`config.mk`:
```
export PLATFORM = asap7
export DESIGN_NAME = rsa_modexp_core_flat
export DESIGN_NICKNAME = d
export VERILOG_FILES = /design/src/rtl/rsa_modexp_core_if.sv /design/src/rtl/rsa_modexp_core.sv /design/src/flat_wrapper.sv
export SDC_FILE = /design/constraint.sdc
export NUM_CORES = 1
export LEC_CHECK = 0
export ABC_AREA = 1
export BUFFER_PORTS_ARGS = -buffer_cell BUFx2_ASAP7_75t_R
export CAP_MARGIN = 25
export CELL_PAD_IN_SITES_DETAIL_PLACEMENT = 2
export CELL_PAD_IN_SITES_GLOBAL_PLACEMENT = 2
export CORE_UTILIZATION = 44
export CORNER = BC
export CTS_CLUSTER_SIZE = 8
export DETAILED_ROUTE_END_ITERATION = 16
export GPL_ROUTABILITY_DRIVEN = 0
export PLACE_DENSITY = 0.95
export SLEW_MARGIN = 30
export SYNTH_ARGS = -nofsm -noshare
export SYNTH_HDL_FRONTEND = slang
export SYNTH_SLANG_ARGS = --single-unit
```
`constraint.sdc`:
```
# times in ps, capacitances in fF
create_clock -name clk -period 3400 [get_ports clk]
set_input_delay 510 -clock clk [delete_from_list [all_inputs] [get_ports clk]]
set_output_delay 510 -clock clk [all_outputs]
set_load 1 [all_outputs]
```
`src/rtl/rsa_modexp_core_if.sv`:
```
// Operand/result bundle for the modular-exponentiation engine.
// The master drives operands and the slave (the core) returns the result.
interface rsa_modexp_core_if #(
    parameter int WIDTH = 3
);
    logic                 in_valid;
    logic                 in_ready;
    logic [WIDTH*2-1:0]   in_text;
    logic [WIDTH*2-1:0]   in_key;
    logic [WIDTH*2-1:0]   in_n;
    logic                 out_valid;
    logic [WIDTH*2-1:0]   out_text;
    logic                 out_err;

    modport master (
        output in_valid, in_text, in_key, in_n,
        input  in_ready, out_valid, out_text, out_err
    );

    modport slave (
        input  in_valid, in_text, in_key, in_n,
        output in_ready, out_valid, out_text, out_err
    );
endinterface

```
`src/rtl/rsa_modexp_core.sv`:
```
// LSB-first square-and-multiply engine: out_text = in_text^in_key mod in_n.
// One operation in flight; WIDTH*2 exponent steps per operation.
module rsa_modexp_core #(
    parameter int WIDTH = 3
) (
    input  logic              clk,
    input  logic              rst,
    rsa_modexp_core_if.slave  bus,
    output logic [1:0]        o_state
);
    localparam int W2 = WIDTH * 2;
    localparam int W4 = WIDTH * 4;
    localparam int CW = $clog2(W2);
    localparam logic [CW-1:0] CNT_LAST = CW'(W2 - 1);

    localparam logic [1:0] S_IDLE = 2'd0;
    localparam logic [1:0] S_CALC = 2'd1;
    localparam logic [1:0] S_DONE = 2'd2;

    logic [1:0]    r_state;
    logic [W2-1:0] r_mod;
    logic [W2-1:0] r_base;
    logic [W2-1:0] r_exp;
    logic [W2-1:0] r_res;
    logic [CW-1:0] r_cnt;
    logic          r_err;
    logic [W2-1:0] r_out_text;
    logic          r_out_err;

    logic          w_cap_err;
    logic [W2-1:0] w_cap_mod;
    logic [W2-1:0] w_cap_base;
    logic [W2-1:0] w_mod_safe;
    logic [W4-1:0] w_mod_ext;
    logic [W4-1:0] w_prod_rb;
    logic [W4-1:0] w_prod_bb;
    logic [W2-1:0] w_res_next;
    logic [W2-1:0] w_base_next;

    // A zero modulus is replaced by 1 for the divider so % never sees zero;
    // the err flag then forces base/res to 0 so the substitute never shows.
    always_comb begin
        w_cap_err   = (bus.in_n == '0);
        w_cap_mod   = w_cap_err ? W2'(1) : bus.in_n;
        w_cap_base  = bus.in_text % w_cap_mod;
        w_mod_safe  = r_err ? W2'(1) : r_mod;
        w_mod_ext   = {{W2{1'b0}}, w_mod_safe};
        w_prod_rb   = {{W2{1'b0}}, r_res}  * {{W2{1'b0}}, r_base};
        w_prod_bb   = {{W2{1'b0}}, r_base} * {{W2{1'b0}}, r_base};
        w_res_next  = r_res;
        w_base_next = W2'(w_prod_bb % w_mod_ext);
        if (r_exp[0]) begin
            w_res_next = W2'(w_prod_rb % w_mod_ext);
        end
        if (r_err) begin
            w_res_next  = '0;
            w_base_next = '0;
        end
    end

    always_ff @(posedge clk) begin
        if (rst) begin
            r_state    <= S_IDLE;
            r_mod      <= '0;
            r_base     <= '0;
            r_exp      <= '0;
            r_res      <= '0;
            r_cnt      <= '0;
            r_err      <= 1'b0;
            r_out_text <= '0;
            r_out_err  <= 1'b0;
        end else begin
            case (r_state)
                S_IDLE: begin
                    if (bus.in_valid) begin
                        r_mod   <= bus.in_n;
                        r_base  <= w_cap_err ? '0 : w_cap_base;
                        r_exp   <= bus.in_key;
                        r_res   <= (bus.in_n <= W2'(1)) ? '0 : W2'(1);
                        r_cnt   <= '0;
                        r_err   <= w_cap_err;
                        r_state <= S_CALC;
                    end
                end
                S_CALC: begin
                    r_res  <= w_res_next;
                    r_base <= w_base_next;
                    r_exp  <= r_exp >> 1;
                    r_cnt  <= r_cnt + CW'(1);
                    if (r_cnt == CNT_LAST) begin
                        r_out_text <= w_res_next;
                        r_out_err  <= r_err;
                        r_state    <= S_DONE;
                    end
                end
                S_DONE: begin
                    r_state <= S_IDLE;
                end
                default: begin
                    r_state <= S_IDLE;
                end
            endcase
        end
    end

    // Handshake: operands are taken on an edge where in_valid && in_ready;
    // in_ready is high only in IDLE, out_valid only in DONE, so they never overlap.
    assign bus.in_ready  = (r_state == S_IDLE);
    assign bus.out_valid = (r_state == S_DONE);
    assign bus.out_text  = r_out_text;
    assign bus.out_err   = r_out_err;
    assign o_state       = r_state;
endmodule
```
`src/flat_wrapper.sv`:
```
// flat-port wrapper written by rule: the top's interface ports become plain ports
module rsa_modexp_core_flat 
#(
    parameter int WIDTH = 3
)
  (clk, rst, o_state, bus_in_valid, bus_in_text, bus_in_key, bus_in_n, bus_in_ready, bus_out_valid, bus_out_text, bus_out_err);
  rsa_modexp_core_if #(.WIDTH(WIDTH)) bus_i ();
  input  logic clk;
  input  logic rst;
  output logic [1:0] o_state;
  input wire logic [$bits(bus_i.in_valid)-1:0] bus_in_valid;
  input wire logic [$bits(bus_i.in_text)-1:0] bus_in_text;
  input wire logic [$bits(bus_i.in_key)-1:0] bus_in_key;
  input wire logic [$bits(bus_i.in_n)-1:0] bus_in_n;
  output wire logic [$bits(bus_i.in_ready)-1:0] bus_in_ready;
  output wire logic [$bits(bus_i.out_valid)-1:0] bus_out_valid;
  output wire logic [$bits(bus_i.out_text)-1:0] bus_out_text;
  output wire logic [$bits(bus_i.out_err)-1:0] bus_out_err;
  assign bus_i.in_valid = bus_in_valid;
  assign bus_i.in_text = bus_in_text;
  assign bus_i.in_key = bus_in_key;
  assign bus_i.in_n = bus_in_n;
  assign bus_in_ready = bus_i.in_ready;
  assign bus_out_valid = bus_i.out_valid;
  assign bus_out_text = bus_i.out_text;
  assign bus_out_err = bus_i.out_err;
  rsa_modexp_core #(.WIDTH(WIDTH)) u_core (.clk(clk), .rst(rst), .bus(bus_i), .o_state(o_state));
endmodule
```
`asap7_excerpts/config.mk`:
```
# Some lines of asap7/config.mk
# A value set with ?= is a default, which the design's own settings replace.
export DONT_USE_CELLS          = *x1p*_ASAP7* *xp*_ASAP7*
export DONT_USE_CELLS          += SDF* ICG*
export PLACE_DENSITY ?= 0.60
export MIN_ROUTING_LAYER       ?= M2
export MIN_CLK_ROUTING_LAYER   ?= M4
export MAX_ROUTING_LAYER       ?= M7
```
`asap7_excerpts/tech.lef`:
```
# Some lines of asap7/lef/asap7_tech_1x_201209.lef
LAYER M2
  TYPE ROUTING ;
  DIRECTION HORIZONTAL ;
  WIDTH 0.018 ;
  PITCH 0.045 0.036 ;
END M2
LAYER M3
  TYPE ROUTING ;
  DIRECTION VERTICAL ;
  PITCH 0.036 ;
  WIDTH 0.018 ;
END M3
LAYER M4
  TYPE ROUTING ;
  DIRECTION HORIZONTAL ;
  PITCH 0.048 ;
  WIDTH 0.024 ;
END M4
LAYER M5
  TYPE ROUTING ;
  DIRECTION VERTICAL ;
  PITCH 0.048 ;
  WIDTH 0.024 ;
END M5
LAYER M6
  TYPE ROUTING ;
  DIRECTION HORIZONTAL ;
  PITCH 0.064 ;
  WIDTH 0.032 ;
END M6
LAYER M7
  TYPE ROUTING ;
  DIRECTION VERTICAL ;
  PITCH 0.064 ;
  WIDTH 0.032 ;
  TYPE ROUTING ;
  DIRECTION VERTICAL ;
END M7
# Some lines of asap7/lef/asap7sc7p5t_28_R_1x_220121a.lef
SITE asap7sc7p5t
  CLASS CORE ;
  SIZE 0.054 BY 0.270 ;
END asap7sc7p5t
```
`asap7_excerpts/setRC.tcl`:
```
# Some lines of asap7/setRC.tcl
# Resistance in kohm and capacitance in fF, per um of wire. Final timing uses extracted values instead.
set_layer_rc -layer M2 -resistance 4.62311E-02 -capacitance 1.84542E-01
set_layer_rc -layer M3 -resistance 3.63251E-02 -capacitance 1.53955E-01
set_layer_rc -layer M4 -resistance 2.03083E-02 -capacitance 1.89434E-01
set_layer_rc -layer M5 -resistance 1.93005E-02 -capacitance 1.71593E-01
set_layer_rc -layer M6 -resistance 1.18619E-02 -capacitance 1.76146E-01
set_layer_rc -layer M7 -resistance 1.25311E-02 -capacitance 1.47030E-01
set_wire_rc -signal -resistance 3.23151E-02 -capacitance 1.73323E-01
set_wire_rc -clock -resistance 5.13971E-02 -capacitance 1.44549E-01
```
`asap7_excerpts/cells.lib`:
```
/* Excerpt of the cell library that the flow read, with its values unchanged. Cells: for some kinds
   of gate, the type with the most instances after synthesis of run 1. Some cells of the worst setup
   path after layout of run 1 are included. Some of that path's arcs have their delay table, with
   only the index points near the path's slews and loads. Of an arc's conditions, only those that
   set its delay on the path are kept. All files have the units and conditions of the first. Other
   cells, attributes and tables are omitted. */
/* asap7/lib/NLDM/asap7sc7p5t_AO_RVT_FF_nldm_211120.lib.gz */
library (asap7sc7p5t_AO_RVT_FF_nldm_211120) {
  delay_model : table_lookup;
  capacitive_load_unit (1,ff);
  leakage_power_unit : "1pW";
  time_unit : "1ps";
  voltage_unit : "1V";
  nom_temperature : 0;
  nom_voltage : 0.77;
  operating_conditions (PVT_0P77V_0C) {
    process : 1;
    temperature : 0;
    voltage : 0.77;
  }
  lu_table_template (delay_template_7x7_x1) {
    variable_1 : input_net_transition;
    variable_2 : total_output_net_capacitance;
  }
  cell (AOI21x1_ASAP7_75t_R) {
    area : 0.11664;
    leakage_power () {
      value : 80.7926;
    }
    pin (Y) {
      direction : output;
      function : "(!A1 * !B) + (!A2 * !B)";
      timing () {
        related_pin : "B";
        timing_sense : negative_unate;
        timing_type : combinational;
        when : "(A1 * !A2)";
        cell_rise (delay_template_7x7_x1) {
          index_1 ("20, 40, 80");
          index_2 ("1.44, 2.88, 5.76, 11.52");
          values ( \
            "13.8547, 17.8818, 25.2913, 39.8242", \
            "17.8209, 23.0963, 31.6689, 46.3363", \
            "23.0274, 29.9133, 41.2563, 59.0409" \
          );
        }
      }
    }
    pin (A1) {
      direction : input;
      capacitance : 1.23979;
    }
    pin (A2) {
      direction : input;
      capacitance : 1.08977;
    }
    pin (B) {
      direction : input;
      capacitance : 1.24162;
    }
  }
}
/* asap7/lib/NLDM/asap7sc7p5t_INVBUF_RVT_FF_nldm_220122.lib.gz */
library (asap7sc7p5t_INVBUF_RVT_FF_nldm_211120) {
  lu_table_template (delay_template_7x7_x1) {
    variable_1 : input_net_transition;
    variable_2 : total_output_net_capacitance;
  }
  cell (INVx1_ASAP7_75t_R) {
    area : 0.04374;
    leakage_power () {
      value : 32.6162;
    }
    pin (Y) {
      direction : output;
      function : "!A";
      timing () {
        related_pin : "A";
        timing_sense : negative_unate;
        timing_type : combinational;
        cell_rise (delay_template_7x7_x1) {
          index_1 ("20, 40, 80, 160");
          index_2 ("0.72, 1.44, 2.88");
          values ( \
            "8.68634, 11.5546, 16.0743", \
            "11.5826, 15.3862, 21.4407", \
            "15.5679, 20.7902, 28.861", \
            "21.3729, 28.3053, 39.0587" \
          );
        }
      }
    }
    pin (A) {
      direction : input;
      capacitance : 0.683716;
    }
  }
}
/* asap7/lib/NLDM/asap7sc7p5t_OA_RVT_FF_nldm_211120.lib.gz */
library (asap7sc7p5t_OA_RVT_FF_nldm_211120) {
  lu_table_template (delay_template_7x7_x1) {
    variable_1 : input_net_transition;
    variable_2 : total_output_net_capacitance;
  }
  cell (OAI21x1_ASAP7_75t_R) {
    area : 0.11664;
    pin (Y) {
      direction : output;
      function : "(!A1 * !A2) + (!B)";
      timing () {
        related_pin : "A1";
        timing_sense : negative_unate;
        timing_type : combinational;
        cell_fall (delay_template_7x7_x1) {
          index_1 ("20, 40, 80");
          index_2 ("2.88, 5.76, 11.52");
          values ( \
            "12.9308, 18.9553, 30.5535", \
            "15.4485, 22.4005, 34.5899", \
            "18.9404, 27.3377, 41.3182" \
          );
        }
      }
    }
    pin (A1) {
      direction : input;
      capacitance : 1.23921;
    }
    pin (A2) {
      direction : input;
      capacitance : 1.07892;
    }
    pin (B) {
      direction : input;
      capacitance : 1.37889;
    }
  }
}
/* asap7/lib/NLDM/asap7sc7p5t_SIMPLE_RVT_FF_nldm_211120.lib.gz */
library (asap7sc7p5t_SIMPLE_RVT_FF_nldm_250407) {
  lu_table_template (delay_template_7x7) {
    variable_1 : input_net_transition;
    variable_2 : total_output_net_capacitance;
  }
  cell (FAx1_ASAP7_75t_R) {
    area : 0.20412;
    pin (CON) {
      direction : output;
      function : "(!A * !B) + (!A * !CI) + (!B * !CI)";
      timing () {
        related_pin : "B";
        timing_sense : negative_unate;
        timing_type : combinational;
        when : "(A * !CI)";
        cell_fall (delay_template_7x7) {
          index_1 ("20, 40");
          index_2 ("2.88, 5.76, 11.52");
          values ( \
            "25.5166, 37.1757, 60.2426", \
            "31.4497, 43.2832, 66.3856" \
          );
        }
      }
    }
    pin (SN) {
      direction : output;
      function : "(A * B * !CI) + (A * !B * CI) + (!A * B * CI) + (!A * !B * !CI)";
    }
    pin (A) {
      direction : input;
      capacitance : 2.04328;
    }
    pin (B) {
      direction : input;
      capacitance : 2.24198;
    }
    pin (CI) {
      direction : input;
      capacitance : 1.65129;
    }
  }
  cell (NAND2x1_ASAP7_75t_R) {
    area : 0.08748;
    cell_leakage_power : 73.0228;
    leakage_power () {
      value : 73.0228;
    }
    pin (Y) {
      direction : output;
      function : "(!A) + (!B)";
    }
    pin (A) {
      direction : input;
      capacitance : 1.07898;
    }
    pin (B) {
      direction : input;
      capacitance : 1.08055;
    }
  }
  cell (NOR2x1_ASAP7_75t_R) {
    area : 0.08748;
    cell_leakage_power : 45.8729;
    leakage_power () {
      value : 45.8729;
    }
    pin (Y) {
      direction : output;
      function : "(!A * !B)";
    }
    pin (A) {
      direction : input;
      capacitance : 1.08944;
    }
    pin (B) {
      direction : input;
      capacitance : 1.10419;
    }
  }
  cell (NOR2x2_ASAP7_75t_R) {
    area : 0.1458;
    pin (Y) {
      direction : output;
      function : "(!A * !B)";
      timing () {
        related_pin : "A";
        timing_sense : negative_unate;
        timing_type : combinational;
        cell_fall (delay_template_7x7) {
          index_1 ("20, 40, 80");
          index_2 ("1.44, 2.88");
          values ( \
            "10.7156, 13.02", \
            "13.7775, 16.8085", \
            "17.9366, 21.8517" \
          );
        }
      }
    }
    pin (A) {
      direction : input;
      capacitance : 2.10831;
    }
    pin (B) {
      direction : input;
      capacitance : 2.22658;
    }
  }
}
```
**Yosys cells after proc, flatten, opt, wreduce, memory -nomap -nowiden**

Cells that the tools add are included.

- Register bits after elaboration: 37
- Bits in latches: 0
- Bits in writable memories: 0
- Bits in read-only memories: 0
- Bits of input ports: 21
- Output and inout bits: 11
- Logic and storage cells: 46
- Memories: 0

- $add $sub $neg: 1
- Multipliers: 2
- Divide/modulo/power cells: 3
- Order comparisons: 1
- Equality and inequality tests: 5
- Shifts and indexed selects: 0
- Muxes and demuxes: 18
- Bitwise logic cells: 0
- Reductions and logical operators: 7

Operators by type and width:

| kind | number |
|---|---|
| 2-to-1 mux 6 bit | 9 |
| case mux 6 bit (2 select lines) | 3 |
| modulo 12 x 6 -> 12 bit | 2 |
| multiplier 6 x 6 -> 12 bit | 2 |
| AND reduction 2 bit | 4 |
| less-or-equal comparator 6 x 1 -> 1 bit (second input constant) | 1 |
| zero test 6 bit | 1 |
| modulo 6 x 6 -> 6 bit | 1 |
| case mux 3 bit (2 select lines) | 1 |
| 2-to-1 mux 2 bit | 2 |
| case mux 2 bit (2 select lines) | 1 |
| adder 3 x 1 -> 3 bit (second input constant) | 1 |
| equality test 3 bit (second input constant) | 1 |
| 2-to-1 mux 3 bit | 1 |
| equality test 2 x 1 -> 1 bit (second input constant) | 1 |
| equality test 2 bit (second input constant) | 1 |
| zero test 2 bit | 1 |
| inequality test 2 x 1 -> 1 bit (second input constant) | 1 |
| inequality test 2 bit (second input constant) | 1 |
| nonzero test 2 bit | 1 |
| 2-to-1 mux 1 bit | 1 |

**Depth between registers and ports, before layout**

Gate-level depths: netlist of run 1.

- Depth in word-level cells: 6
- Mapped depth: 97
- Mapped depth without buffers: 93

**Least setup slack after synthesis of run 1**

Ideal clock, no wire load.

- Kind: reg2reg
- Start point: register u_core.r_base[2]
- End point: register u_core.r_out_text[1], in the netlist u_core.bus.out_text[1]
- Arrival time: 1725.4 ps
- Required time: 3384.8 ps
- Path slack: 1659.4 ps
- Cell stages (with the launch flop): 91
- Period minus slack after synthesis: 1740.6 ps
- Cells stage by stage: DFFHQNx1 BUFx2 BUFx2 NOR2x1 FAx1 INVx1 XOR2x2 FAx1 FAx1 FAx1 INVx1 AO21x1 AO21x1 OAI21x1 AOI21x1 NAND2x1 AOI21x1 OAI21x1 [... 55 more ...] AOI21x1 AOI21x1 BUFx6f NOR2x1 OAI21x1 NAND2x1 NOR3x1 NAND2x1 AOI21x1 OAI21x1 NAND2x2 NOR2x2 AOI21x1 OAI21x1 OAI21x1 OAI21x1 AND2x2 AO21x1

- Word-level cells in the longest chain between the ends: 4

Ends and longest elaborated chain:

| item | RTL line | source |
|---|---|---|
| start, declared | rsa_modexp_core.sv:22 | `logic [W2-1:0] r_base;` |
| start signal, assigned | rsa_modexp_core.sv:77 | `r_base <= w_cap_err ? '0 : w_cap_base;` |
| start signal, assigned | rsa_modexp_core.sv:87 | `r_base <= w_base_next;` |
| multiplier 6 x 6 -> 12 bit | rsa_modexp_core.sv:48 | `w_prod_rb = {{W2{1'b0}}, r_res} * {{W2{1'b0}}, r_base};` |
| modulo 12 x 6 -> 12 bit | rsa_modexp_core.sv:53 | `w_res_next = W2'(w_prod_rb % w_mod_ext);` |
| 2-to-1 mux 6 bit | rsa_modexp_core.sv:52 | `if (r_exp[0]) begin` |
| 2-to-1 mux 6 bit | rsa_modexp_core.sv:55 | `if (r_err) begin` |
| end signal, assigned | rsa_modexp_core.sv:91 | `r_out_text <= w_res_next;` |
| end, declared | rsa_modexp_core.sv:27 | `logic [W2-1:0] r_out_text;` |

Every way passes these cells.
A chain may end at the register's enable or synchronous reset.

**Worst setup path in the final report of run 1**

- Start point: register u_core.r_base[5]
- End point: register u_core.r_res[3]

- Word-level cells in the longest chain between the ends: 5

Ends and longest elaborated chain:

| item | RTL line | source |
|---|---|---|
| multiplier 6 x 6 -> 12 bit | rsa_modexp_core.sv:48 |  |
| modulo 12 x 6 -> 12 bit | rsa_modexp_core.sv:53 |  |
| 2-to-1 mux 6 bit | rsa_modexp_core.sv:52 |  |
| 2-to-1 mux 6 bit | rsa_modexp_core.sv:55 |  |
| case mux 6 bit (2 select lines) | rsa_modexp_core.sv:73 | `case (r_state)` |
| end signal, assigned | rsa_modexp_core.sv:79 | `r_res <= (bus.in_n <= W2'(1)) ? '0 : W2'(1);` |
| end signal, assigned | rsa_modexp_core.sv:86 | `r_res <= w_res_next;` |
| end, declared | rsa_modexp_core.sv:24 | `logic [W2-1:0] r_res;` |

Every way passes these cells.

**Use of the excerpt's cells after synthesis of run 1**

Instances and area:

| cell | number | total area (sq um) |
|---|---|---|
| INVx1 | 338 | 14.784 |
| NAND2x1 | 322 | 28.169 |
| NOR2x1 | 301 | 26.331 |
| AOI21x1 | 247 | 28.810 |
| OAI21x1 | 210 | 24.494 |
| FAx1 | 44 | 8.981 |
| NOR2x2 | 18 | 2.624 |
| other types (31) | 607 | 78.207 |
| total | 2087 | 212.401 |

**Cell delays on the worst setup path of the routed design of run 1**

Extracted parasitics: loads include the wires, and delays are computed at the effective capacitance, not at the whole load.

- Kind: reg2reg
- Clock arrival at the launching flip-flop: 36.8 ps

Arcs:

| cell | arc | edges | input wire delay (ps) | slew at the input (ps) | load capacitance (fF) | cell delay (ps) |
|---|---|---|---|---|---|---|
| DFFHQNx1 | CLK->QN | rise->rise | 0.0 | 12.7 | 17.79 | 84.9 |
| NOR2x1 | B->Y | rise->fall | 2.3 | 116.7 | 3.18 | 30.6 |
| FAx1 | B->CON | fall->rise | 0.4 | 39.1 | 6.97 | 57.5 |
| FAx1 | CON->SN | rise->fall | 0.0 | 97.0 | 0.84 | 19.0 |
| INVx1 | A->Y | fall->rise | 0.1 | 28.1 | 2.30 | 16.1 |
| FAx1 | B->CON | rise->fall | 0.1 | 20.7 | 6.34 | 39.6 |
| AOI21x1 | B->Y | fall->rise | 0.2 | 69.8 | 5.77 | 38.5 |
| FAx1 | CI->SN | rise->fall | 0.8 | 51.3 | 4.99 | 92.5 |
| INVx1 | A->Y | fall->rise | 0.4 | 102.2 | 2.85 | 31.4 |
| NOR2x1 | A->Y | rise->fall | 0.1 | 39.2 | 3.59 | 23.6 |
| AOI21x1 | B->Y | fall->rise | 0.2 | 28.6 | 2.58 | 19.1 |
| NAND2x1 | B->Y | rise->fall | 0.2 | 24.4 | 2.48 | 13.4 |
| [... 61 more ...] | - | - | - | - | - | - |
| OAI21x1 | B->Y | rise->fall | 0.9 | 57.4 | 14.88 | 49.5 |
| NOR2x1 | B->Y | fall->rise | 2.3 | 80.2 | 2.64 | 25.7 |
| OAI21x1 | A2->Y | rise->fall | 0.2 | 34.1 | 5.89 | 21.9 |
| NAND2x2 | A->Y | fall->rise | 0.3 | 51.0 | 4.99 | 25.5 |
| NOR2x2 | A->Y | rise->fall | 0.4 | 29.6 | 2.78 | 14.6 |
| AOI21x1 | A2->Y | fall->rise | 0.2 | 16.0 | 2.81 | 15.5 |
| OAI21x1 | A1->Y | rise->fall | 0.2 | 24.3 | 8.19 | 24.1 |
| AOI21x1 | A2->Y | fall->rise | 1.2 | 43.6 | 1.22 | 15.4 |
| NAND2x1 | B->Y | rise->fall | 0.1 | 20.9 | 1.16 | 9.1 |
| AOI21x1 | A2->Y | fall->rise | 0.1 | 11.6 | 1.80 | 11.9 |
| NAND2x1 | B->Y | rise->fall | 0.1 | 33.7 | 1.51 | 11.7 |
| AOI21x1 | A2->Y | fall->rise | 0.2 | 26.3 | 0.76 | 11.5 |

- Arrival time: 2089.7 ps
- Required time: 3424.7 ps
- Path slack: 1335.1 ps

==> metrics.cfg, run 1 <==
[outcome]
status=finished, final reports clean

[global_route]
gr-total-overflow=0
grt_pass1_vias=17367
grt_max_degree=39
grt_use_total_pct=12.9
grt_pass1_wl_um=9670

[clock_tree]
postCtsSetupRepairBufs=0
h-tree-depth=2
cts_buffers=5
cts_tree=done
cts_hold_buf=0
cts_sinks=37
cts-resized-gates=0
clk_pin_slew_ps=13
cts_buffer_depth=2
root_buffer=BUFx8
clock_latency_ps=37

[finish]
fin_cells=2224
area_growth_syn_to_layout_pct=1.53
drive_gt1_share_pct=17.0
nets=2127
num_antenna_cells=0
fillCellCount=3264

[floorplan]
die-area_sq_um=575
die_x_um=24.0
dieHeight_um=24.0
ioPinCount=32
row_count=81
initial_core_util_pct=44.3
core_area_sq_um=479

[synthesis]
synth_comb_area_leader=simple AND/OR/NAND/NOR gates
synth_compound_area_share_pct=32.6
ys_async_sr_fraction_pct=0
syn_nets=2152
yosysWarnings=1
ys.flop_type=DFFHQNx1
synthAdderAreaFrac_pct=4.66
syn_inst=2087
ys_seq_elements=37
synthSimpleGateAreaFrac_pct=38.0
synth_xor_area_share_pct=9.36
synth_cell_types=38
syn_area_sq_um=212
seq_area_frac_synth_pct=5.08
avgSynthCellArea_sq_um=0.102

[timing]
fmax_mhz=484
drv_slew=0
hold_viol=0
rsz0062_at_grt=no
fin_crit_sh_pct=60.7
setup_violations=0
relSlewSlack_pct=51.3
period_needed_ps=2065
setup_tns_ps=0
tightest_slew_ps=156
skew_ps=2.18

[setup_path]
startpoint_type=flip-flop
r2r-start=u_core.r_base[5]
crit_family=compound AO/OA/AOI/OAI gates
required_ps=3425
critPathCaptureType=flip-flop
rrSetupSlack_ps=1335
rr_worst_depth=83
reg2reg_to=u_core.r_res[3]
worst_ep_arrival_time_ps=2090
worstPathMaxFanout=14
path_buf_inv=12
cp_slowest_cell=FAx1
critPathMaxStageDelay_ps=93
worstSetupPathType=flip-flop to flip-flop

[detailed_routing]
vias=17325
wl_um=6300
post_drt_wl_per_cell_um=2.83
viasPerCell=7.79
drt_iter0_markers=228
drc_errors=0
postRouteAntennaNets=0
first_pass_iters=4

[placed_design]
hpwlAfterDp_um=4890
placed_cells=2217
numPortBuffers=31

[hold_path]
hold_depth=1
holdPathEnd=u_core.r_mod[3]
hp-class=flip-flop to flip-flop
hold_path.startpoint=u_core.r_mod[3]

[job]
maxCapViolCount=0

## cell usage after synthesis (15+ instances only)
library cell	number	share of area (%)
NAND2x2	17	1.2
DFFHQNx1	37	5.1
NOR2x1	301	12
OAI21x1	210	12
NAND2x1	322	13
NOR3x1	15	1.1
AND2x2	61	2.5
BUFx2	52	1.8
INVx1	338	7.0
XNOR2x2	18	1.4
NAND3x1	56	4.2
OA21x2	51	2.5
NOR2x2	18	1.2
XOR2x2	106	8.0
AOI21x1	247	14
FAx1	44	4.2
AO21x1	76	3.1
AND3x1	39	1.6
## cell usage in the layout, fill, tap and decap left out, types with 3 or more instances in the layout
| master | Yosys | routed |
|---|---|---|
| INVx1 | 338 | 338 |
| NAND2x1 | 322 | 322 |
| NOR2x1 | 301 | 300 |
| AOI21x1 | 247 | 247 |
| OAI21x1 | 210 | 210 |
| XOR2x2 | 106 | 106 |
| AO21x1 | 76 | 76 |
| AND2x2 | 61 | 61 |
| NAND3x1 | 56 | 56 |
| OA21x2 | 51 | 51 |
| FAx1 | 44 | 44 |
| AND3x1 | 39 | 39 |
| DFFHQNx1 | 37 | 37 |
| BUFx2 | 52 | 32 |
| NOR2x2 | 18 | 19 |
| XNOR2x2 | 18 | 18 |
| NAND2x2 | 17 | 17 |
| NOR3x1 | 15 | 15 |
| BUFx3 | 13 | 9 |
| AO32x1 | 7 | 7 |
| MAJx2 | 7 | 7 |
| AOI221x1 | 7 | 7 |
| INVx2 | 6 | 6 |
| BUFx8 | 0 | 5 |
| INVx3 | 4 | 4 |
| OR2x2 | 4 | 4 |
| AO22x1 | 4 | 4 |
| OA211x2 | 4 | 4 |
| BUFx6f | 6 | 3 |
## metrics by stage
stage | setup slack, ps | hold slack, ps | cell area (sq um) | utilization [%]
final | 1335 | 40.7 | 216 | 45.0
after global routing | 1246 | 41.9 | 216 | 45.0
after CTS | 1355 | 40.5 | 216 | 45.0
after detailed placement | 1363 | 39.1 | 215 | 44.8
after global placement | 1437 | 37.6 | 214 | 44.6
after floorplan | 1659 | 36.5 | 212 | -
## sequential cells by signal, summed over array words and instances (netlist names)
signal	flops
u_core.bus.out_text	6
u_core.r_base	6
u_core.r_exp	6
u_core.r_mod	6
u_core.r_res	6
u_core.r_cnt	3
u_core.o_state	2
u_core.bus.out_err	1
u_core.r_err	1
## kinds of logic (layout without fill, tap and decap cells)
| family | Yosys count | after routing |
|---|---|---|
| fa+ha+maj | 51 | 51 |
| flops | 37 | 37 |
| compound gates | 611 | 611 |
| simple gates | 839 | 839 |
| xor+xnor | 124 | 124 |
| buf+inv | 425 | 400 |
## metal layers
metal	track usage, %	wire [um]	vias up
M7	0	0	-
M6	0	0	0
M5	1.21	88	0
M4	1.22	399	82
M3	31.9	3630	716
M2	26.9	2190	10049
M1	-	-	6478
## final cells by class
cell class,instances,area (sq um),share of cell area [%]
flip-flops and latches,37,10.8,5.00
multi-input cells,1625,180,83.4
repair buffers,45,3.89,1.81
clock buffers,7,1.06,0.494
well taps,162,4.72,2.19
inverters,348,15.4,7.15
## worst max-delay path by stage
| stage | end | depth (start not counted) | start | slack, ps |
|---|---|---|---|---|
| CTS | u_core.r_res[3] | 83 | u_core.r_base[5] | 1355 |
| detailed placement | u_core.r_res[3] | 83 | u_core.r_base[5] | 1363 |
| floorplan | u_core.bus.out_text[1] | 90 | u_core.r_base[2] | 1659 |
| finish | u_core.r_res[3] | 83 | u_core.r_base[5] | 1335 |
| global placement | u_core.bus.out_text[1] | 83 | u_core.r_base[5] | 1437 |
| global route | u_core.r_res[3] | 83 | u_core.r_base[5] | 1246 |
Power of run 1 is not shown: default switching activity piles up to over one toggle a cycle in this logic, so the estimate is an artifact.
==> run 2: changes to the inputs <==
--- a/config.mk
+++ b/config.mk
@@ -10,12 +10,12 @@
 export CAP_MARGIN = 25
 export CELL_PAD_IN_SITES_DETAIL_PLACEMENT = 2
 export CELL_PAD_IN_SITES_GLOBAL_PLACEMENT = 2
-export CORE_UTILIZATION = 44
+export CORE_UTILIZATION = 41
 export CORNER = BC
 export CTS_CLUSTER_SIZE = 8
 export DETAILED_ROUTE_END_ITERATION = 16
 export GPL_ROUTABILITY_DRIVEN = 0
-export PLACE_DENSITY = 0.95
+export PLACE_DENSITY = 0.92
 export SLEW_MARGIN = 30
 export SYNTH_ARGS = -nofsm -noshare
 export SYNTH_HDL_FRONTEND = slang
==> constraint.sdc (replaced) <==
# times in ps, capacitances in fF
create_clock -name clk -period 1980 [get_ports clk]
set_input_delay 297 -clock clk [delete_from_list [all_inputs] [get_ports clk]]
set_output_delay 297 -clock clk [all_outputs]
set_load 1 [all_outputs]
==> run 2 against run 1 <==
Wire length is 6.5% higher. Maximum frequency up 6.5%. Cell count increased by 1.8%. Sequential cell count stayed put. Via count grew 3.4%.
==> metrics.cfg, run 2 (synthesis gave the netlist of run 1 again) <==
[hold_path]
hold_depth=1  ; unchanged
hold_path.startpoint=u_core.r_mod[3]
hp-class=flip-flop to flip-flop
holdPathEnd=u_core.r_mod[3]

[detailed_routing]
postRouteAntennaNets=0  ; unchanged
drc_errors=0  ; unchanged
wl_um=6710  ; +6.5%
viasPerCell=7.91  ; +1.6%
first_pass_iters=4  ; unchanged
post_drt_wl_per_cell_um=2.96  ; +4.6%
vias=17918  ; +3.4%
drt_iter0_markers=188  ; -18%

[timing]
hold_viol=0  ; unchanged
skew_ps=3.98  ; +1.80 ps
tightest_slew_ps=217  ; +60.8 ps
relSlewSlack_pct=32.3  ; -19 points
drv_slew=0  ; unchanged
setup_violations=0  ; unchanged
period_needed_ps=1939  ; -126 ps
fin_crit_sh_pct=97.9  ; +37 points
fmax_mhz=516  ; +6.5%
whs_ps=39.6  ; -1.06 ps

[setup_path]
reg2reg_to=u_core.r_res[3]
worst_ep_arrival_time_ps=1965  ; -124 ps
worstPathMaxFanout=9  ; -5
cpMostUsedCell=AOI21x1
worstSetupPathType=flip-flop to flip-flop
rr_worst_depth=94  ; +13%
r2r-start=u_core.r_base[4]
cp_slowest_cell=DFFHQNx2
rrSetupSlack_ps=41  ; -1294 ps
required_ps=2006  ; -1419 ps
critPathMaxStageDelay_ps=59  ; -33 ps
startpoint_type=flip-flop
critPathCaptureType=flip-flop

[job]
maxCapViolCount=0  ; unchanged

[floorplan]
die_x_um=24.8  ; +3.3%
core_area_sq_um=516  ; +7.5%
ioPinCount=32  ; unchanged
die-area_sq_um=613  ; +6.7%
dieHeight_um=24.8  ; +3.3%
row_count=84  ; +3.7%
initial_core_util_pct=41.2  ; -3.1 points

[clock_tree]
cts_buffer_depth=2  ; unchanged
cts_tree=done
h-tree-depth=2  ; unchanged
cts_sinks=37  ; unchanged
cts_hold_buf=0  ; unchanged
cts_buffers=5  ; unchanged
clk_pin_slew_ps=15  ; +2 ps
root_buffer=BUFx8
clock_latency_ps=38  ; about the same

[outcome]
status=finished, final reports clean

[global_route]
gr-total-overflow=0  ; unchanged
grt_pass1_vias=17399  ; +0.18%
grt_use_total_pct=12.0  ; -0.97 points
grt_pass1_wl_um=9540  ; -1.3%
grt_max_degree=40  ; +2.6%

[finish]
layout_common_cells=INVx1 (338), NAND2x1 (321), NOR2x1 (300)
nets=2161  ; +1.6%
num_antenna_cells=0  ; unchanged
final_common_cell=INVx1
drive_gt1_share_pct=18.6  ; +1.6 points
area_growth_syn_to_layout_pct=3.22

[placed_design]
hpwlAfterDp_um=4770  ; -2.3%
numPortBuffers=31  ; unchanged

-- run 2: worst max path at each step --
| stage | cells after the start | slack (ps) | to | startpoint |
|---|---|---|---|---|
| 2_1_floorplan | 90 | 239 | u_core.bus.out_text[1] | u_core.r_base[2] |
| 4_1_cts | 90 | 28 | u_core.r_res[3] | u_core.r_base[2] |
| 3_3_place_gp | 85 | 46 | u_core.bus.out_text[1] | u_core.r_res[3] |
| 3_5_place_dp | 85 | -19 | u_core.r_res[3] | u_core.r_res[3] |
| 6_report | 94 | 41 | u_core.r_res[3] | u_core.r_base[4] |
| 5_1_grt | 94 | -24 | u_core.r_res[3] | u_core.r_base[4] |
-- run 2: repair_timing --
item	in CTS	in global routing
pin swaps	4	10
setup buffers	5	19
gates resized for setup	2	2
endpoints found under the setup margin	12	12
endpoints found under the hold margin	0	0
-- run 2: cell type report --
type / count / area (sq um)
fillers: 3390 / 296
multi-input cells: 1625 / 180
inverters: 348 / 15.4
flip-flops and latches: 37 / 10.8
repair buffers: 79 / 7.04
well taps: 168 / 4.90
clock buffers: 7 / 1.11
clock inverters: 1 / 0.117
-- run 2: critical path: cells and delay by family (launching register included) --
kind | cells | cell delay [ps]
AO/OA/AOI/OAI | 33 | 596
AND/OR/NAND/NOR | 29 | 489
buffers and inverters | 19 | 331
adder cells (fa/ha/maj) | 7 | 243
XOR/XNOR | 6 | 180
flip-flops | 1 | 59
-- run 2: stage by stage --
step	area (sq um)	std cells	utilization (%)	setup slack, ps	setup TNS [ps]
2_1_floorplan	212	2087	-	239	0
3_3_place_gp	215	2229	41.7	46.3	0
3_5_place_dp	215	2231	41.7	-19.2	-142
4_1_cts	217	2244	42.1	28.2	0
5_1_grt	219	2265	42.5	-24.2	-141
6_report	219	2265	42.5	40.7	0
-- run 2: metal layers --
metal / global-route usage (%) / part of all wire, % / routed length (um) / vias to the layer above
M5: 0.928 / 2.6 / 174 / 0
M4: 0.990 / 6.7 / 452 / 106
M6: 0 / 0 / 0 / 0
M3: 28.7 / 56 / 3750 / 851
M2: 26.0 / 35 / 2340 / 10413
M1: - / - / - / 6548
M7: 0 / 0 / 0 / -
Power of run 2 is left out for the same reason.
==> run 3: changes to the inputs <==
--- a/config.mk
+++ b/config.mk
@@ -10,12 +10,12 @@
 export CAP_MARGIN = 25
 export CELL_PAD_IN_SITES_DETAIL_PLACEMENT = 2
 export CELL_PAD_IN_SITES_GLOBAL_PLACEMENT = 2
-export CORE_UTILIZATION = 41
+export CORE_UTILIZATION = 37
 export CORNER = BC
 export CTS_CLUSTER_SIZE = 8
 export DETAILED_ROUTE_END_ITERATION = 16
 export GPL_ROUTABILITY_DRIVEN = 0
-export PLACE_DENSITY = 0.92
+export PLACE_DENSITY = 0.88
 export SLEW_MARGIN = 30
 export SYNTH_ARGS = -nofsm -noshare
 export SYNTH_HDL_FRONTEND = slang
==> constraint.sdc (replaced) <==
# times in ps, capacitances in fF
create_clock -name clk -period 1660 [get_ports clk]
set_input_delay 249 -clock clk [delete_from_list [all_inputs] [get_ports clk]]
set_output_delay 249 -clock clk [all_outputs]
set_load 1 [all_outputs]
==> run 3 against run 2 <==
The run now ends with setup timing unresolved. Global-route usage shrank 0.92 points. Utilization shrank 0.56 points. Clock skew shrank 2.0 ps. Register-to-register slack lost 78 ps. Count of clock-buffer cells in the layout is the same.
==> metrics.cfg, run 3 (synthesis gave the netlist of run 1 again) <==
[floorplan]
core_area_sq_um=568  ; +10%
row_count=88  ; +4.8%
dieHeight_um=26.0  ; +4.8%
die_x_um=26.0  ; +4.8%
ioPinCount=32  ; unchanged
die-area_sq_um=674  ; +9.9%
initial_core_util_pct=37.4  ; -3.8 points

[finish]
layout_common_cells=INVx1 (323), NAND2x1 (304), NOR2x1 (294)
nets=2345  ; +8.5%
area_growth_syn_to_layout_pct=12.3
final_common_cell=INVx1
fillCellCount=3680  ; +8.6%
drive_gt1_share_pct=27.2  ; +8.6 points
fin_cells=2457  ; +8.5%
num_antenna_cells=0  ; unchanged

[global_route]
grt_max_degree=40  ; unchanged
grt_use_total_pct=11.0  ; -0.92 points
grt_pass1_wl_um=9720  ; +1.8%
gr-total-overflow=0  ; unchanged
grt_pass1_vias=17668  ; +1.5%

[detailed_routing]
viasPerCell=7.73  ; -2.3%
wl_um=7690  ; +15%
post_drt_wl_per_cell_um=3.13  ; +5.6%
drt_iter0_markers=183  ; -2.7%
first_pass_iters=4  ; unchanged
vias=18984  ; +5.9%
postRouteAntennaNets=0  ; unchanged
drc_errors=0  ; unchanged

[job]
maxCapViolCount=0  ; unchanged

[clock_tree]
cts_tree=done
clock_latency_ps=37  ; about the same
cts_buffer_depth=2  ; unchanged
clk_pin_slew_ps=13  ; -2 ps
cts_sinks=37  ; unchanged
cts_buffers=5  ; unchanged
h-tree-depth=2  ; unchanged
root_buffer=BUFx8
cts_hold_buf=0  ; unchanged

[timing]
fin_ws_ps=-37.7  ; -78.4 ps
tightest_slew_ps=170  ; -46.2 ps
fmax_mhz=589  ; +14%
skew_ps=2.02  ; -1.97 ps
period_needed_ps=1698  ; -242 ps
fin_crit_sh_pct=102  ; +4.3 points
setup_violations=18  ; +18
drv_slew=0  ; unchanged
relSlewSlack_pct=46.8  ; +14 points
hold_viol=0  ; unchanged

[setup_path]
worstPathMaxFanout=10  ; +1
crit_family=compound AO/OA/AOI/OAI gates
required_ps=1693  ; -313 ps
critPathCaptureType=flip-flop
path_buf_inv=18  ; -1
critPathMaxStageDelay_ps=49  ; -11 ps
worst_ep_arrival_time_ps=1731  ; -235 ps
cpMostUsedCell=OAI21x1
startpoint_type=flip-flop
worstSetupPathType=flip-flop to flip-flop
cp_slowest_cell=DFFHQNx2

[placed_design]
placed_cells=2279  ; +2.2%
numPortBuffers=31  ; unchanged
hpwlAfterDp_um=4660  ; -2.4%

[hold_path]
hp-class=flip-flop to flip-flop

[outcome]
status=finished with violations
violations=setup timing

[run 3: cell types whose count changed in the layout (fill, tap and decap cells not counted), sizes merged]
cell and delta:
BUF +183, NAND2 +1
[run 3: worst paths after layout]
path / slack [ps] / start / end / cells past startpoint
max: -38 / u_core.r_base[4] / u_core.r_res[0] / 91
min reg2reg: 42 / u_core.r_mod[3] / u_core.r_mod[3] / 1
max reg2reg: -38 / u_core.r_base[4] / u_core.r_res[0] / 91
min: 42 / u_core.r_mod[3] / u_core.r_mod[3] / 1
[run 3: final cells by class]
type | count | area (sq um) | share of cell area, %
well taps | 176 | 5.13 | 2.15
clock buffers | 7 | 1.06 | 0.446
flip-flops and latches | 37 | 10.9 | 4.55
repair buffers | 262 | 23.9 | 10.0
inverters | 348 | 15.7 | 6.57
clock inverters | 1 | 0.0729 | 0.0306
multi-input cells | 1626 | 182 | 76.2
[run 3: timing repair]
action                     in CTS  in global routing
setup endpoints to repair      18                 18
setup buffers                  45                121
resized for setup              11                 46
pin swaps                      34                114
cloned                          0                  2
[run 3: worst register-to-register path, delay by kind of cell (launching register included)]
family | cells | stage delay [ps]
fa+ha+maj | 6 | 198
simple gates | 31 | 481
buf+inv | 18 | 314
flops | 1 | 49
xor+xnor | 4 | 113
compound gates | 32 | 540
[run 3: per-stage QoR]
| step | worst slack [ps] | util, % | setup TNS, ps | hold WS, ps | cell area, sq um |
|---|---|---|---|---|---|
| finish | -37.7 | 42.0 | -412 | 41.9 | 238 |
| global route | -82.1 | 42.0 | -1254 | 42.1 | 238 |
| CTS | 0.0328 | 39.7 | 0 | 40.4 | 225 |
| detailed placement | -106 | 38.6 | -1784 | 39.5 | 219 |
| global placement | -72.8 | 38.5 | -914 | 37.6 | 219 |
| floorplan | 2.24 | - | 0 | 36.5 | 213 |
[run 3: routing by layer]
metal / track usage, % / up-vias / wire length, um
M7: 0 / - / 0
M6: 0 / 0 / 2
M5: 0.698 / 4 / 133
M4: 0.739 / 98 / 449
M3: 26.3 / 895 / 4470
M2: 24.6 / 11071 / 2640
M1: - / 6916 / -
Power of run 3 is left out for the same reason.
